### src/rtl/corral_pkg.sv
`default_nettype none
// ============================================================================
//  Module    : corral_pkg
//  Purpose   : Shared types and constants for the Corral game engine:
//              controller state enum, cowboy move direction enum, the
//              direction -> (dy, dx) step table and the LFSR constants used
//              when CORRAL_RANDOM_EN is defined.
//  Revision  : 1.0  initial release
// ============================================================================
package corral_pkg;

    // Controller states
    typedef enum logic [2:0] {
        IDLE    = 3'd0,
        NEWGAME = 3'd1,
        COWBOY  = 3'd2,
        HORSE   = 3'd3,
        REPORT  = 3'd4
    } state_t;

    // Cowboy move directions; north is y-1, east is x+1
    typedef enum logic [2:0] {
        DIR_N  = 3'd0,
        DIR_NE = 3'd1,
        DIR_E  = 3'd2,
        DIR_SE = 3'd3,
        DIR_S  = 3'd4,
        DIR_SW = 3'd5,
        DIR_W  = 3'd6,
        DIR_NW = 3'd7
    } dir_t;

    // 2-bit two's-complement step codes
    localparam logic [1:0] c_STEP_0   = 2'b00;
    localparam logic [1:0] c_STEP_POS = 2'b01;
    localparam logic [1:0] c_STEP_NEG = 2'b11;

    // LFSR: x^8 + x^6 + x^5 + x^4 + 1, shift-left Fibonacci form
    localparam logic [7:0] c_LFSR_SEED = 8'hA5;
    localparam logic [7:0] c_LFSR_TAPS = 8'hB8;

    // Direction -> {dy, dx}, each a 2-bit step code
    function automatic logic [3:0] dir_step(input dir_t d);
        logic [3:0] r;
        case (d)
            DIR_N:   r = {c_STEP_NEG, c_STEP_0};
            DIR_NE:  r = {c_STEP_NEG, c_STEP_POS};
            DIR_E:   r = {c_STEP_0,   c_STEP_POS};
            DIR_SE:  r = {c_STEP_POS, c_STEP_POS};
            DIR_S:   r = {c_STEP_POS, c_STEP_0};
            DIR_SW:  r = {c_STEP_POS, c_STEP_NEG};
            DIR_W:   r = {c_STEP_0,   c_STEP_NEG};
            DIR_NW:  r = {c_STEP_NEG, c_STEP_NEG};
            default: r = 4'b0000;
        endcase
        return r;
    endfunction

    function automatic logic [7:0] lfsr_next(input logic [7:0] s);
        return {s[6:0], ^(s & c_LFSR_TAPS)};
    endfunction

endpackage : corral_pkg
`default_nettype wire

### src/rtl/corral_horse_step.sv
`default_nettype none
// ============================================================================
//  Module    : corral_horse_step
//  Purpose   : Combinational single-horse move. Picks the preferred axis
//              (larger distance from the cowboy, x on ties unless i_tie_y),
//              steps away from the cowboy on it, falls back to the other
//              axis, and stays if both are blocked by a wall, an occupied
//              cell or the cowboy.
//  Ports     : i_horse_pos  current horse position {y, x}
//              i_cowboy_pos cowboy position {y, x}
//              i_occ        one bit per cell, set where an uncaptured horse is
//              i_tie_y      on |dx|==|dy|, prefer the y axis
//              i_stay       force the horse to stay this cycle
//              o_next_pos   resulting horse position
//  Revision  : 1.0  initial release
// ============================================================================
module corral_horse_step #(
    parameter int POS_W = 4
) (
    input  logic [POS_W-1:0]      i_horse_pos,
    input  logic [POS_W-1:0]      i_cowboy_pos,
    input  logic [2**POS_W-1:0]   i_occ,
    input  logic                  i_tie_y,
    input  logic                  i_stay,
    output logic [POS_W-1:0]      o_next_pos
);

    localparam int c_HALF = POS_W / 2;

    logic [c_HALF-1:0] w_hx, w_hy, w_cx, w_cy;
    logic [c_HALF+1:0] w_dx, w_dy, w_adx, w_ady;
    logic              w_x_up, w_y_up;
    logic              w_x_wall, w_y_wall;
    logic [c_HALF-1:0] w_x_tgt, w_y_tgt;
    logic [POS_W-1:0]  w_x_cell, w_y_cell;
    logic              w_x_blk, w_y_blk;
    logic              w_prefer_y;

    assign w_hx = i_horse_pos[c_HALF-1:0];
    assign w_hy = i_horse_pos[POS_W-1:c_HALF];
    assign w_cx = i_cowboy_pos[c_HALF-1:0];
    assign w_cy = i_cowboy_pos[POS_W-1:c_HALF];

    // Two extra bits: the top bit is the sign of the difference
    assign w_dx  = {2'b00, w_hx} - {2'b00, w_cx};
    assign w_dy  = {2'b00, w_hy} - {2'b00, w_cy};
    assign w_adx = w_dx[c_HALF+1] ? -w_dx : w_dx;
    assign w_ady = w_dy[c_HALF+1] ? -w_dy : w_dy;

    assign w_prefer_y = (w_ady > w_adx) || ((w_ady == w_adx) && i_tie_y);

    // Flee direction; when aligned, head toward the board's far half
    assign w_x_up = (w_dx == '0) ? ~w_hx[c_HALF-1] : ~w_dx[c_HALF+1];
    assign w_y_up = (w_dy == '0) ? ~w_hy[c_HALF-1] : ~w_dy[c_HALF+1];

    assign w_x_wall = w_x_up ? (w_hx == {c_HALF{1'b1}}) : (w_hx == '0);
    assign w_y_wall = w_y_up ? (w_hy == {c_HALF{1'b1}}) : (w_hy == '0);

    assign w_x_tgt  = w_x_up ? (w_hx + 1'b1) : (w_hx - 1'b1);
    assign w_y_tgt  = w_y_up ? (w_hy + 1'b1) : (w_hy - 1'b1);
    assign w_x_cell = {w_hy, w_x_tgt};
    assign w_y_cell = {w_y_tgt, w_hx};

    // Wall test first: a wrapped target cell is meaningless
    assign w_x_blk = w_x_wall || i_occ[w_x_cell] || (w_x_cell == i_cowboy_pos);
    assign w_y_blk = w_y_wall || i_occ[w_y_cell] || (w_y_cell == i_cowboy_pos);

    always_comb begin
        o_next_pos = i_horse_pos;
        if (!i_stay) begin
            if (w_prefer_y) begin
                if (!w_y_blk)      o_next_pos = w_y_cell;
                else if (!w_x_blk) o_next_pos = w_x_cell;
            end else begin
                if (!w_x_blk)      o_next_pos = w_x_cell;
                else if (!w_y_blk) o_next_pos = w_y_cell;
            end
        end
    end

endmodule : corral_horse_step
`default_nettype wire

### src/rtl/corral_game_ctrl.sv
`default_nettype none
// ============================================================================
//  Module    : corral_game_ctrl
//  Purpose   : Corral game engine. One cowboy chases N_HORSES horses on a
//              2^(POS_W/2)-square board. A turn moves the cowboy, steps each
//              uncaptured horse in index order (one per cycle), then streams
//              the cowboy word followed by every horse word.
//  Ports     : clock, reset (sync, active-high)
//              move[2:0], enter        turn request (accepted when ready)
//              data, data_valid, data_captured   position stream
//              gameover, lostwon, ready, moves_left  game status
//              All outputs are registered.
//  Config    : CORRAL_RANDOM_EN - adds an 8-bit LFSR that breaks axis ties
//              and occasionally freezes a horse for its cycle.
//  Revision  : 1.0  initial release
// ============================================================================
module corral_game_ctrl
    import corral_pkg::*;
#(
    parameter int POS_W     = 4,
    parameter int N_HORSES  = 2,
    parameter int MAX_MOVES = 15,
    localparam int MW       = $clog2(MAX_MOVES + 1)
) (
    input  logic             clock,
    input  logic             reset,
    input  logic [2:0]       move,
    input  logic             enter,
    output logic [POS_W-1:0] data,
    output logic             data_valid,
    output logic             data_captured,
    output logic             gameover,
    output logic             lostwon,
    output logic             ready,
    output logic [MW-1:0]    moves_left
);

    localparam int c_HALF = POS_W / 2;
    localparam int c_SIDE = 1 << c_HALF;
    localparam int c_CW   = $clog2(N_HORSES + 1);
    localparam logic [c_HALF-1:0] c_CMAX = {c_HALF{1'b1}};

    state_t              r_state, w_state_nxt;
    logic [c_CW-1:0]     r_cnt, w_cnt_nxt;
    logic [POS_W-1:0]    r_cowboy, w_cowboy_nxt;
    logic [POS_W-1:0]    r_horse [N_HORSES];
    logic [POS_W-1:0]    w_horse_nxt [N_HORSES];
    logic [N_HORSES-1:0] r_capt, w_capt_nxt;
    logic [MW-1:0]       r_moves, w_moves_nxt;
    logic                r_gameover, w_gameover_nxt;
    logic                r_lostwon, w_lostwon_nxt;
    logic                r_ready, w_ready_nxt;
    logic [POS_W-1:0]    r_data, w_data_nxt;
    logic                r_valid, w_valid_nxt;
    logic                r_dcapt, w_dcapt_nxt;

    logic                w_accept;
    logic [3:0]          w_dir_step;
    logic [c_HALF-1:0]   w_cx, w_cy, w_cx_new, w_cy_new;
    logic [POS_W-1:0]    w_cowboy_mv;
    logic [N_HORSES-1:0] w_capt_after;
    logic                w_all_capt;
    logic                w_horse_last, w_report_last;
    logic [POS_W-1:0]    w_sel_pos;
    logic [2**POS_W-1:0] w_occ;
    logic [POS_W-1:0]    w_step_pos;
    logic                w_tie_y, w_stay;

    assign w_accept      = (r_state == IDLE) && r_ready && enter;
    assign w_horse_last  = (r_cnt == c_CW'(N_HORSES - 1));
    assign w_report_last = (r_cnt == c_CW'(N_HORSES));

    // ------------------------------------------------------------------
    // Cowboy move: per-axis step, clamped at the walls
    // ------------------------------------------------------------------
    assign w_dir_step = dir_step(dir_t'(move));
    assign w_cx       = r_cowboy[c_HALF-1:0];
    assign w_cy       = r_cowboy[POS_W-1:c_HALF];

    always_comb begin
        w_cx_new = w_cx;
        w_cy_new = w_cy;
        if ((w_dir_step[1:0] == c_STEP_POS) && (w_cx != c_CMAX)) w_cx_new = w_cx + 1'b1;
        if ((w_dir_step[1:0] == c_STEP_NEG) && (w_cx != '0))     w_cx_new = w_cx - 1'b1;
        if ((w_dir_step[3:2] == c_STEP_POS) && (w_cy != c_CMAX)) w_cy_new = w_cy + 1'b1;
        if ((w_dir_step[3:2] == c_STEP_NEG) && (w_cy != '0))     w_cy_new = w_cy - 1'b1;
    end

    assign w_cowboy_mv = {w_cy_new, w_cx_new};

    // Capture every uncaptured horse standing on the cowboy's new cell
    always_comb begin
        w_capt_after = r_capt;
        for (int i = 0; i < N_HORSES; i++) begin
            if (r_horse[i] == w_cowboy_mv) w_capt_after[i] = 1'b1;
        end
    end

    assign w_all_capt = &w_capt_after;

    // ------------------------------------------------------------------
    // Horse stepper, shared across horses by r_cnt
    // ------------------------------------------------------------------
    always_comb begin
        w_sel_pos = r_horse[0];
        w_occ     = '0;
        for (int i = 0; i < N_HORSES; i++) begin
            if (r_cnt == c_CW'(i)) w_sel_pos = r_horse[i];
            if (!r_capt[i])        w_occ[r_horse[i]] = 1'b1;
        end
    end

`ifdef CORRAL_RANDOM_EN
    logic [7:0] r_lfsr;

    always_ff @(posedge clock) begin
        if (reset) r_lfsr <= c_LFSR_SEED;
        else       r_lfsr <= lfsr_next(r_lfsr);
    end

    assign w_tie_y = r_lfsr[0];
    assign w_stay  = (r_lfsr[7:5] == 3'b000);
`else
    assign w_tie_y = 1'b0;
    assign w_stay  = 1'b0;
`endif

    corral_horse_step #(
        .POS_W        (POS_W)
    ) u_horse_step (
        .i_horse_pos  (w_sel_pos),
        .i_cowboy_pos (r_cowboy),
        .i_occ        (w_occ),
        .i_tie_y      (w_tie_y),
        .i_stay       (w_stay),
        .o_next_pos   (w_step_pos)
    );

    // ------------------------------------------------------------------
    // FSM: state register
    // ------------------------------------------------------------------
    always_ff @(posedge clock) begin
        if (reset) r_state <= IDLE;
        else       r_state <= w_state_nxt;
    end

    // ------------------------------------------------------------------
    // FSM: next state
    // ------------------------------------------------------------------
    always_comb begin
        w_state_nxt = r_state;
        case (r_state)
            IDLE:    if (w_accept) w_state_nxt = r_gameover ? NEWGAME : COWBOY;
            NEWGAME: w_state_nxt = REPORT;
            COWBOY:  w_state_nxt = w_all_capt ? REPORT : HORSE;
            HORSE:   if (w_horse_last)  w_state_nxt = REPORT;
            REPORT:  if (w_report_last) w_state_nxt = IDLE;
            default: w_state_nxt = IDLE;
        endcase
    end

    // ------------------------------------------------------------------
    // FSM: outputs and game datapath (next values, registered below)
    // ------------------------------------------------------------------
    always_comb begin
        w_cnt_nxt      = r_cnt;
        w_cowboy_nxt   = r_cowboy;
        w_horse_nxt    = r_horse;
        w_capt_nxt     = r_capt;
        w_moves_nxt    = r_moves;
        w_gameover_nxt = r_gameover;
        w_lostwon_nxt  = r_lostwon;
        w_ready_nxt    = 1'b0;
        w_data_nxt     = r_data;
        w_valid_nxt    = 1'b0;
        w_dcapt_nxt    = r_dcapt;
        case (r_state)
            IDLE: begin
                // Only IDLE with no accepted request keeps ready high
                w_ready_nxt = ~w_accept;
                w_cnt_nxt   = '0;
            end
            NEWGAME: begin
                w_cowboy_nxt = '0;
                for (int i = 0; i < N_HORSES; i++) begin
                    w_horse_nxt[i] = {c_HALF'(c_SIDE - 1 - i), c_CMAX};
                end
                w_capt_nxt     = '0;
                w_moves_nxt    = MW'(MAX_MOVES);
                w_gameover_nxt = 1'b0;
                w_lostwon_nxt  = 1'b0;
                w_cnt_nxt      = '0;
            end
            COWBOY: begin
                w_cowboy_nxt = w_cowboy_mv;
                w_capt_nxt   = w_capt_after;
                if (r_moves != '0) w_moves_nxt = r_moves - 1'b1;
                if (w_all_capt) begin
                    w_gameover_nxt = 1'b1;
                    w_lostwon_nxt  = 1'b1;
                end
                w_cnt_nxt = '0;
            end
            HORSE: begin
                for (int i = 0; i < N_HORSES; i++) begin
                    if ((r_cnt == c_CW'(i)) && !r_capt[i]) w_horse_nxt[i] = w_step_pos;
                end
                if (w_horse_last) begin
                    w_cnt_nxt = '0;
                    if ((r_moves == '0) && !(&r_capt)) begin
                        w_gameover_nxt = 1'b1;
                        w_lostwon_nxt  = 1'b0;
                    end
                end else begin
                    w_cnt_nxt = r_cnt + 1'b1;
                end
            end
            REPORT: begin
                w_valid_nxt = 1'b1;
                if (r_cnt == '0) begin
                    w_data_nxt  = r_cowboy;
                    w_dcapt_nxt = 1'b0;
                end
                for (int i = 0; i < N_HORSES; i++) begin
                    if (r_cnt == c_CW'(i + 1)) begin
                        w_data_nxt  = r_horse[i];
                        w_dcapt_nxt = r_capt[i];
                    end
                end
                w_cnt_nxt = w_report_last ? '0 : r_cnt + 1'b1;
            end
            default: ;
        endcase
    end

    always_ff @(posedge clock) begin
        if (reset) begin
            r_cnt      <= '0;
            r_cowboy   <= '0;
            for (int i = 0; i < N_HORSES; i++) r_horse[i] <= '0;
            r_capt     <= '0;
            r_moves    <= '0;
            r_gameover <= 1'b1;
            r_lostwon  <= 1'b0;
            r_ready    <= 1'b0;
            r_data     <= '0;
            r_valid    <= 1'b0;
            r_dcapt    <= 1'b0;
        end else begin
            r_cnt      <= w_cnt_nxt;
            r_cowboy   <= w_cowboy_nxt;
            r_horse    <= w_horse_nxt;
            r_capt     <= w_capt_nxt;
            r_moves    <= w_moves_nxt;
            r_gameover <= w_gameover_nxt;
            r_lostwon  <= w_lostwon_nxt;
            r_ready    <= w_ready_nxt;
            r_data     <= w_data_nxt;
            r_valid    <= w_valid_nxt;
            r_dcapt    <= w_dcapt_nxt;
        end
    end

    assign data          = r_data;
    assign data_valid    = r_valid;
    assign data_captured = r_dcapt;
    assign gameover      = r_gameover;
    assign lostwon       = r_lostwon;
    assign ready         = r_ready;
    assign moves_left    = r_moves;

endmodule : corral_game_ctrl
`default_nettype wire

### config.mk
export PLATFORM = ihp-sg13g2
export DESIGN_NAME = corral_game_ctrl
export DESIGN_NICKNAME = d
export VERILOG_FILES = /design/src/rtl/corral_pkg.sv /design/src/rtl/corral_horse_step.sv /design/src/rtl/corral_game_ctrl.sv
export SDC_FILE = /design/constraint.sdc
export NUM_CORES = 1
export LEC_CHECK = 0
export BUFFER_PORTS_ARGS = -buffer_cell sg13g2_buf_4
export CAP_MARGIN = 20
export CELL_PAD_IN_SITES_DETAIL_PLACEMENT = 1
export CELL_PAD_IN_SITES_GLOBAL_PLACEMENT = 2
export CORE_UTILIZATION = 36
export CTS_BUF_LIST = sg13g2_buf_4 sg13g2_buf_8
export DETAILED_ROUTE_END_ITERATION = 16
export PLACE_DENSITY = 0.81
export SLEW_MARGIN = 25
export SYNTH_ARGS = -nofsm -noshare
export SYNTH_HDL_FRONTEND = slang
export SYNTH_SLANG_ARGS = --single-unit
export TNS_END_PERCENT = 30
### constraint.sdc
create_clock -name clock -period 1.8 [get_ports clock]
set_input_delay 0.36 -clock clock [delete_from_list [all_inputs] [get_ports clock]]
set_output_delay 0.36 -clock clock [all_outputs]
set_load 0.03 [all_outputs]
==> results of run 1 <==
## worst max path at each step
stage / startpoint / to / slack [ns] / cells after the start
after floorplan: r_cnt[0] / r_horse[1] / -0.03 / 13
after global placement: r_cnt[0] / r_horse[7] / -0.17 / 14
after detailed placement: r_cnt[0] / r_horse[6] / -0.18 / 13
after CTS: r_cnt[0] / r_horse[6] / -0.12 / 13
after global routing: r_cnt[0] / r_horse[4] / -0.31 / 15
final: r_cnt[0] / r_horse[6] / -0.19 / 16
## sequential cells by signal (all words and copies together), names as in the netlist, 2 cells and up
register    count
data            4
moves_left      4
r_capt          2
r_cnt           2
r_cowboy        4
r_horse         8
r_state         3
## cells in the final DEF (no fill, tap or decap), types with 2 or more instances in the layout
cell / Yosys / final
o21ai_1: 48 / 48
nor3_1: 15 / 12
buf_1: 31 / 112
nand4_1: 10 / 10
inv_1: 25 / 25
nand3b_1: 2 / 2
nor2b_1: 17 / 12
and3_1: 2 / 2
nand2_2: 0 / 2
nor2_2: 0 / 4
buf_4: 3 / 28
tiehi: 1 / 32
a21oi_2: 0 / 5
nand2_1: 46 / 44
dfrbpq_1: 32 / 25
and2_1: 11 / 11
a22oi_1: 20 / 20
mux2_1: 23 / 17
nor2_1: 46 / 42
or4_1: 4 / 4
nand2b_1: 22 / 21
xnor2_1: 7 / 7
mux2_2: 2 / 8
nand3_1: 22 / 22
buf_2: 6 / 19
dfrbpq_2: 0 / 7
buf_8: 3 / 6
nor3_2: 0 / 3
nor2b_2: 0 / 5
a21o_1: 7 / 7
a21oi_1: 54 / 49
or2_1: 13 / 13
a221oi_1: 15 / 15
## cell type report
class                      count  area [µm²]  share of cell area
clock buffer                   9         131              0.0174
tie                           32         232              0.0309
multi-input combinational    391        3980               0.530
timing repair buffer         157        1450               0.193
sequential                    32        1580               0.210
inverter                      25         136              0.0181
## where the power goes
part,total (W),internal (W),switching [W]
sequential,0.00130,0.00117,0.000128
clock,0.000354,0.000183,0.000171
combinational,0.00250,0.00108,0.00141
total,0.00415,0.00244,0.00171
## stage by stage
step	area, µm²	std cells	setup TNS, ns
after floorplan	6200	523	-0.0482
after global placement	7020	618	-0.874
after detailed placement	7020	618	-1.32
after CTS	7370	638	-0.630
after global routing	7510	646	-2.51
final	7510	646	-1.22
## timing repair
action | CTS | global route
gates resized for setup | 31 | 14
pin swaps | 16 | 19
setup buffers | 11 | 8
setup endpoints to repair | 12 | 13
## metal layers
layer,vias up,track usage
Metal2,1900,0.234
Metal5,-,0
Metal3,138,0.139
Metal4,0,0.00223
Metal1,2031,-
## kinds of logic (layout without fill, tap and decap cells)
| group | count (synthesis) | in the layout | synth area share |
|---|---|---|---|
| buffers and inverters | 68 | 191 | 0.0888 |
| xor gates and xnor gates | 8 | 8 | 0.0195 |
| other | 1 | 32 | 0.00122 |
| and+or+nand+nor | 214 | 214 | 0.309 |
| AOI/OAI and AO/OA | 144 | 144 | 0.243 |
| muxes | 25 | 25 | 0.0766 |
| DFF | 32 | 32 | 0.263 |
==> out/qor.csv, run 1 <==
metric,value,unit
core area,0.0160,mm²
R2R cell count,16,
max-fanout violation count,0,
Final HPWL DP,14000,µm
worst-path maximum fanout,4,
Final Hold Viols,0,
Synth top area share,0.263,
R2R Setup Slk,-0.19,ns
crit-path cells,buf_1 -> nand2b_1 -> buf_8 -> mux2_1 -> mux2_1 -> buf_1 -> nand2b_1 -> nand4_1 -> buf_1 -> a21oi_2 -> buf_2 -> nor3_2 -> o21ai_1 -> buf_2 -> xnor2_1 -> a221oi_1,
Least-Margin Pin Slew,0.369,ns
Crit path largest cell delay,0.19,ns
CP Buf/Inv Count,6,
Worst path most repeated cell,buf_1,
Antenna Nets Post-Route,0,
RR Endpoint,r_horse[6],
total CTS buffers,9,
Final Util,0.470,
DRT Pass-1 Iters,4,
final critical-path required period,1.99,ns
n_diodes,0,
HP Class,in -> reg,
Worst VDD drop,0.0122,V
Post-synth top cells,"54 x a21oi_1, 48 x o21ai_1, 46 x nand2_1, 46 x nor2_1, 32 x dfrbpq_1",
WP data required,1.87,ns
Static Leakage,493,nW
cts hold-fix bufs,0,
first-pass GRT wire length,27700,µm
ys flop type,dfrbpq_1,
WHS,0.285,ns
Hold Crit Endpoint,lostwon,
Metal3 wire length,7430,µm
critical path type,reg -> reg,
Layout Skew,0.00422,ns
WP data arrival,2.06,ns
Die Wd,164,µm
MaxCap Viol Count,0,
hold path cells,2,
fill count,1252,
die area,0.0268,mm²
Pwr Density,553,mW/mm²
worst slack at placement,-0.184,ns
Port Buffers,18,
CP startpoint kind,flop,
Hold Startpoint,reset,
worst r2r src,r_cnt[0],
Tap Cells,0,
vias per cell,6.30,
status,"finished, violations left",
clk buf depth,2,
Detailed Route WL,17700,µm
Rows,33,
"Net count, final",654,
Clk Tree Root Cell,buf_4,
syn_area_per_cell,12.1,µm²
via count,4069,
Post-Syn Area,0.00597,mm²
gpl congestion,0.509,
clock latency on the worst-skew pair,0.22,ns
WL/cell,27.4,µm
Final WS setup,-0.194,ns
DR top layer,Metal4,
RSZ-0062 raised after global routing,true,
Clock transition at path regs,0.04,ns
Area growth syn-to-layout,25.8,%
top-count cell post-synth,a21oi_1,
failing checks,setup timing,
Syn. warnings,1,
vias in the first global route,4185,
Mapped Cells,492,
clk sink count,32,
Top Family by Delay on Critical Path,buffers and inverters,
DRC viols,0,
Synth area leader,dfrbpq_1,
f_max,501,MHz
Synth area leaders,"dfrbpq_1 26%, a21oi_1 8.2%, o21ai_1 7.3%, mux2_1 7.0%, nand2_1 5.6%",
die height,164,µm
critical path's slowest cell,dfrbpq_2,
final worst-path cycle share,1.11,
Metal4 WL,832,µm
synthesized flop and latch total,32,
Slew HR,0.853,
global route overflow,0,
1st-iter DRT viols,313,
IO Count,19,
htree depth,3,
WL Metal2,9420,µm
share of cells above drive strength 1,0.139,
sequential fraction of the synthesis area,0.263,
Worst Setup End Kind,flop,
Unique masters post-synth,31,
Finish-stage setup viols,8,
GRT Overall Usage,0.0913,
CTS tree,done,
Power Total,0.00415,W
largest net degree at the start of global routing,9,
initial antenna violation count,0,
count of pins over their slew limit,0,
Initial Util,0.373,
No activity file was read; power rests on OpenSTA's default activity.
==> inputs of run 2 (changes only) <==
--- a/config.mk
+++ b/config.mk
@@ -12,6 +12,7 @@
 export CORE_UTILIZATION = 36
 export CTS_BUF_LIST = sg13g2_buf_4 sg13g2_buf_8
 export DETAILED_ROUTE_END_ITERATION = 16
+export MAX_ROUTING_LAYER = Metal4
 export PLACE_DENSITY = 0.81
 export SLEW_MARGIN = 25
 export SYNTH_ARGS = -nofsm -noshare
==> run 2 against run 1 <==
  * The run still ends with setup timing unresolved
  * Non-clock buffer count did not move
  * Maximum frequency rose by 0.47%
  * Final area barely moved
  * Largest cell class unchanged
==> out/qor.csv, run 2 (synthesis gave the netlist of run 1 again) <==
metric,value,unit,change
Layout Skew,0.00424,ns,was 0.00422 ns
largest net degree at the start of global routing,9,,unchanged
R2R cell count,16,,unchanged
final instance area,0.00751,mm²,about the same
GRT Overall Usage,0.126,,was 0.0913
fill count,1253,,was 1252
"commonest non-fill, non-tap cell in the layout",buf_1,,unchanged
die area,0.0268,mm²,unchanged
Clock transition at path regs,0.04,ns,about the same
"Net count, final",654,,unchanged
Crit path largest cell delay,0.19,ns,about the same
Seq. cell area,0.00158,mm²,unchanged
Top Family by Delay on Critical Path,buffers and inverters,,unchanged
Worst path most repeated cell,buf_1,,unchanged
WP data arrival,2.06,ns,about the same
global route overflow,0,,unchanged
Finished Layout Cells,646,,unchanged
Area growth syn-to-layout,25.8,%,about the same
WP data required,1.87,ns,about the same
first-pass GRT wire length,27800,µm,was 27700 µm
worst-path maximum fanout,4,,unchanged
1st-iter DRT viols,292,,was 313
n_diodes,0,,unchanged
placed cells,618,,unchanged
failing checks,setup timing,,unchanged
Clk Tree Root Cell,buf_4,,unchanged
cts hold-fix bufs,0,,unchanged
footprint of the multi-input gates,0.00398,mm²,about the same
Top reg by flops,r_horse,,unchanged
core area,0.0160,mm²,unchanged
critical path's slowest cell,dfrbpq_2,,unchanged
Slew HR,0.849,,was 0.853
WL/cell,27.3,µm,was 27.4 µm
Static Leakage,492,nW,was 493 nW
Rows,33,,unchanged
Finish-stage setup viols,8,,unchanged
die height,164,µm,unchanged
Metal3 wire length,7380,µm,was 7430 µm
clk buf depth,2,,unchanged
final worst-path cycle share,1.10,,was 1.11
placed inst area,0.00702,mm²,unchanged
Die Wd,164,µm,unchanged
Worst Setup End Kind,flop,,unchanged
total CTS buffers,9,,unchanged
htree depth,3,,unchanged
IO Count,19,,unchanged
initial antenna violation count,0,,unchanged
WL Metal2,9560,µm,was 9420 µm
max-fanout violation count,0,,unchanged
Final WS setup,-0.185,ns,was -0.194 ns
CP Buf/Inv Count,6,,unchanged
Initial Util,0.373,,unchanged
critical path type,reg -> reg,,unchanged
vias in the first global route,4202,,was 4185
MaxCap Viol Count,0,,unchanged
count of pins over their slew limit,0,,unchanged
clock latency on the worst-skew pair,0.22,ns,about the same
DRC viols,0,,unchanged
Least-Margin Pin Slew,0.379,ns,was 0.369 ns
R2R Setup Slk,-0.19,ns,about the same
Metal4 WL,713,µm,was 832 µm
via count,4079,,was 4069
clk sink count,32,,unchanged
RSZ-0062 raised after global routing,true,,unchanged
vias per cell,6.31,,was 6.30
CTS tree,done,,unchanged
HP Class,in -> reg,,unchanged
crit-path cells,buf_1 -> nand2b_1 -> buf_8 -> mux2_1 -> mux2_1 -> buf_1 -> nand2b_1 -> nand4_1 -> buf_1 -> a21oi_2 -> buf_2 -> nor3_2 -> o21ai_1 -> buf_2 -> xnor2_1 -> a221oi_1,,unchanged
f_max,504,MHz,was 501 MHz
Antenna Nets Post-Route,0,,unchanged
DRT Pass-1 Iters,4,,unchanged
Final Hold Viols,0,,unchanged
gpl congestion,0.629,,was 0.509
status,"finished, violations left",,unchanged
Port Buffers,18,,unchanged
most frequent cells in the layout,"112 x buf_1, 49 x a21oi_1, 48 x o21ai_1",,unchanged
Worst VDD drop,0.0124,V,was 0.0122 V
Tap Cells,0,,unchanged
Pwr Density,553,mW/mm²,about the same
Detailed Route WL,17700,µm,about the same
share of cells above drive strength 1,0.141,,was 0.139
final critical-path required period,1.99,ns,about the same
hold path cells,2,,unchanged
max reg flops,8,,unchanged
CP startpoint kind,flop,,unchanged
Final HPWL DP,14000,µm,unchanged
WP depth,16,,unchanged
## run 2: what timing repair did
action	CTS	global route
setup buffers	11	8
pin swaps	16	19
setup endpoints to repair	12	13
resized for setup	31	15
## run 2: per-stage QoR
| step | hold WS (ns) | util | TNS, ns | total power (W) | setup WS, ns |
|---|---|---|---|---|---|
| global route | 0.275 | 0.470 | -2.48 | 0.00443 | -0.307 |
| detailed placement | 0.307 | 0.439 | -1.32 | 0.00350 | -0.184 |
| CTS | 0.276 | 0.461 | -0.630 | 0.00402 | -0.116 |
| finish | 0.284 | 0.470 | -1.20 | 0.00415 | -0.185 |
| floorplan | 0.373 | - | -0.0482 | 0.00271 | -0.0265 |
| global placement | 0.303 | 0.439 | -0.874 | 0.00343 | -0.168 |
## run 2: path summary, 6_finish.rpt
kind,startpoint,end
setup / recovery,r_cnt[0],r_horse[6]
hold / removal,reset,lostwon
setup reg to reg,r_cnt[0],r_horse[6]
hold reg to reg,lostwon,lostwon
## run 2: cell type report
cell class,count,share of cell area
clock buffers,9,0.0174
flip-flops and latches,32,0.210
multi-input cells,391,0.530
tie cells,32,0.0309
inverters,25,0.0181
repair buffers,157,0.193
## run 2: worst register-to-register path, stage by stage, from the launching register on
cell and delay [ns]:
dfrbpq_2 0.19, buf_1 0.07, nand2b_1 0.09, buf_8 0.11
mux2_1 0.16, mux2_1 0.17, buf_1 0.09, nand2b_1 0.04
nand4_1 0.14, buf_1 0.11, a21oi_2 0.10, buf_2 0.10
nor3_2 0.04, o21ai_1 0.09, buf_2 0.11, xnor2_1 0.07
a221oi_1 0.16
## run 2: metal layers
layer | share of wire | vias to the layer above | GRT usage
Metal5 | 0 | - | -
Metal4 | 0.040 | 0 | 0.00223
Metal3 | 0.42 | 136 | 0.140
Metal2 | 0.54 | 1909 | 0.232
Metal1 | - | 2034 | -
## run 2: power by group
part / switching, W / internal, W
combinational: 0.00141 / 0.00109
clock: 0.000173 / 0.000183
sequential: 0.000128 / 0.00117
total: 0.00171 / 0.00244
==> inputs of run 3 (changes only) <==
--- a/config.mk
+++ b/config.mk
@@ -5,13 +5,15 @@
 export SDC_FILE = /design/constraint.sdc
 export NUM_CORES = 1
 export LEC_CHECK = 0
+export ABC_AREA = 1
 export BUFFER_PORTS_ARGS = -buffer_cell sg13g2_buf_4
 export CAP_MARGIN = 20
 export CELL_PAD_IN_SITES_DETAIL_PLACEMENT = 1
 export CELL_PAD_IN_SITES_GLOBAL_PLACEMENT = 2
-export CORE_UTILIZATION = 36
+export CORE_UTILIZATION = 35
 export CTS_BUF_LIST = sg13g2_buf_4 sg13g2_buf_8
 export DETAILED_ROUTE_END_ITERATION = 16
+export GPL_TIMING_DRIVEN = 0
 export MAX_ROUTING_LAYER = Metal4
 export PLACE_DENSITY = 0.81
 export SLEW_MARGIN = 25
==> run 3 against run 2 <==
  * The run still ends with setup timing unresolved
  * Worst setup slack improved by 0.13 ns
  * Highest routed layer unchanged
  * Via count down 23%
  * First-iteration DRC count fell by 39%
==> out/qor.csv, run 3 <==
metric,value,unit,change
final critical-path required period,1.86,ns,was 1.99 ns
CP Launch Point,r_cnt[0],,unchanged
Finish-stage setup viols,8,,unchanged
failing checks,setup timing,,unchanged
die height,156,µm,was 164 µm
Slew HR,0.893,,was 0.849
Top reg by flops,r_horse,,unchanged
Area growth syn-to-layout,22.6,%,was 25.8%
R2R Setup Slk,-0.06,ns,was -0.19 ns
critical path type,reg -> reg,,unchanged
"Net count, final",557,,was 654
Layout Skew,0.00178,ns,was 0.00424 ns
global route overflow,0,,unchanged
count of pins over their slew limit,0,,unchanged
clk buf depth,2,,unchanged
WL Metal2,7350,µm,was 9560 µm
die area,0.0245,mm²,was 0.0268 mm²
f_max,538,MHz,was 504 MHz
WL/cell,24.7,µm,was 27.3 µm
clk sink count,32,,unchanged
syn_area_per_cell,11.5,µm²,was 12.1 µm²
ys flop type,dfrbpq_1,,unchanged
RR Endpoint,r_horse[2],,was r_horse[6]
Final WS setup,-0.0600,ns,was -0.185 ns
Tap Cells,0,,unchanged
max reg flops,8,,unchanged
most frequent cells in the layout,"87 x nand2_1, 50 x nor2_1, 48 x nand3_1",,"was 112 x buf_1, 49 x a21oi_1, 48 x o21ai_1"
largest net degree at the start of global routing,9,,unchanged
Critical Path End,r_horse[2],,was r_horse[6]
n_diodes,0,,unchanged
Rows,31,,was 33
WP data arrival,1.95,ns,was 2.06 ns
CTS tree,done,,unchanged
Synth area leader,dfrbpq_1,,unchanged
Metal4 WL,191,µm,was 713 µm
first-pass GRT wire length,21500,µm,was 27800 µm
Metal3 wire length,6000,µm,was 7380 µm
share of cells above drive strength 1,0.211,,was 0.141
via count,3130,,was 4079
Pwr Density,760,mW/mm²,was 553 mW/mm²
top-count cell post-synth,nand2_1,,was a21oi_1
vias in the first global route,3400,,was 4202
Initial Util,0.364,,was 0.373
initial antenna violation count,0,,unchanged
Syn. warnings,1,,unchanged
Mapped Cells,447,,was 492
DRT Pass-1 Iters,4,,unchanged
htree depth,3,,unchanged
Synth area leaders,"dfrbpq_1 30%, nand2_1 14%, nand3_1 8.4%, nor2_1 7.7%, a21oi_1 6.3%",,"was dfrbpq_1 26%, a21oi_1 8.2%, o21ai_1 7.3%, mux2_1 7.0%, nand2_1 5.6%"
Clk Tree Root Cell,buf_4,,unchanged
HP Class,reg -> reg,,was in -> reg
final worst-path cycle share,1.03,,was 1.10
TNS Setup,-0.324,ns,was -1.20 ns
1st-iter DRT viols,178,,was 292
vias per cell,5.70,,was 6.31
clock latency on the worst-skew pair,0.22,ns,about the same
worst-path maximum fanout,7,,was 4
max-fanout violation count,0,,unchanged
core area,0.0142,mm²,was 0.0160 mm²
MaxCap Viol Count,0,,unchanged
cts hold-fix bufs,0,,unchanged
R2R cell count,20,,was 16
Post-Syn Area,0.00516,mm²,was 0.00597 mm²
worst r2r src,r_cnt[0],,unchanged
Worst VDD drop,0.0163,V,was 0.0124 V
Final HPWL DP,10600,µm,was 14000 µm
Post-synth top cells,"96 x nand2_1, 55 x nor2_1, 48 x nand3_1",,"was 54 x a21oi_1, 48 x o21ai_1, 46 x nand2_1, 46 x nor2_1, 32 x dfrbpq_1"
Antenna Nets Post-Route,0,,unchanged
Unique masters post-synth,30,,was 31
WP data required,1.89,ns,was 1.87 ns
Worst Setup End Kind,flop,,unchanged
gpl congestion,0.579,,was 0.629
Least-Margin Pin Slew,0.268,ns,was 0.379 ns
Die Wd,156,µm,was 164 µm
"commonest non-fill, non-tap cell in the layout",nand2_1,,was buf_1
synthesized flop and latch total,32,,unchanged
IO Count,19,,unchanged
RSZ-0062 raised after global routing,true,,unchanged
Static Leakage,458,nW,was 492 nW
status,"finished, violations left",,unchanged
Port Buffers,17,,was 18
Final Hold Viols,0,,unchanged
Clock transition at path regs,0.04,ns,about the same
GRT Overall Usage,0.108,,was 0.126
Power Total,0.00481,W,was 0.00415 W
sequential fraction of the synthesis area,0.304,,was 0.263
total CTS buffers,9,,unchanged
DRC viols,0,,unchanged
Detailed Route WL,13500,µm,was 17700 µm
CP startpoint kind,flop,,unchanged
Synth top area share,0.304,,was 0.263
==> run 3: cell type report <==
type                            count  area (µm²)
Multi-Input combinational cell    344        3140
Tie cell                           32         232
Inverter                           48         281
Buffer                             18         254
Fill cell                        1126        7850
Clock buffer                        9         131
Timing Repair Buffer               66         713
Sequential cell                    32        1580
==> run 3: how the worst min path moves through the flow <==
stage | slack [ns] | depth (start not counted) | endpoint | startpoint
floorplan | 0.30 | 2 | r_cowboy[3] | r_cowboy[3]
global placement | 0.30 | 2 | lostwon | lostwon
detailed placement | 0.31 | 2 | moves_left[3] | moves_left[3]
CTS | 0.32 | 2 | moves_left[3] | moves_left[3]
global route | 0.35 | 2 | moves_left[3] | moves_left[3]
finish | 0.32 | 2 | lostwon | lostwon
==> run 3: repair_timing <==
action / 4_1_cts / 5_1_grt
setup buffers: 26 / 11
endpoints found under the setup margin: 8 / 11
pin swaps: 21 / 18
resized for setup: 42 / 20
==> run 3: worst max-delay path, cell delays in order, from the launching register on <==
cell and delay [ns]:
dfrbpq_2 0.22, nand2_2 0.11, buf_2 0.10, nand2_2 0.04, nand2_2 0.08, nand2_2 0.05, nand2_2 0.05, nand2_2 0.06
nand2_2 0.10, nor2_2 0.13, nand2_1 0.09, nor2b_1 0.08, nand2_1 0.04, nand3_1 0.08, nand3_1 0.08, buf_8 0.09
buf_1 0.07, nand2_2 0.04, nand2_2 0.05, nand3_1 0.08, a21oi_1 0.07
==> run 3: cell families after synthesis <==
| logic type | count (synthesis) | synth area share |
|---|---|---|
| buf+inv | 70 | 0.109 |
| flops | 32 | 0.304 |
| xor+xnor | 10 | 0.0281 |
| other cells | 1 | 0.00141 |
| simple gates | 252 | 0.401 |
| compound gates | 82 | 0.156 |
==> run 3: stage by stage <==
stage | std cells | hold WS, ns | setup slack [ns] | instance area, µm² | utilization
6_report | 549 | 0.323 | -0.0600 | 6330 | 0.446
5_1_grt | 549 | 0.348 | -0.212 | 6330 | 0.446
4_1_cts | 539 | 0.324 | -0.0873 | 6190 | 0.437
3_5_place_dp | 507 | 0.315 | -0.416 | 5720 | 0.403
3_3_place_gp | 495 | 0.296 | -0.102 | 5630 | 0.397
2_1_floorplan | 478 | 0.305 | 0.230 | 5390 | -
==> run 3: report_power, final <==
group	internal [W]	total [W]	switching, W
Clock	0.000183	0.000354	0.000170
Combinational	0.00124	0.00309	0.00185
Sequential	0.00126	0.00136	0.0000991
Total	0.00268	0.00481	0.00212
==> run 3: per-layer routing <==
layer / global-route usage / part of all wire
Metal4: 0.00149 / 0.014
Metal2: 0.192 / 0.54
Metal5: - / 0
Metal3: 0.125 / 0.44
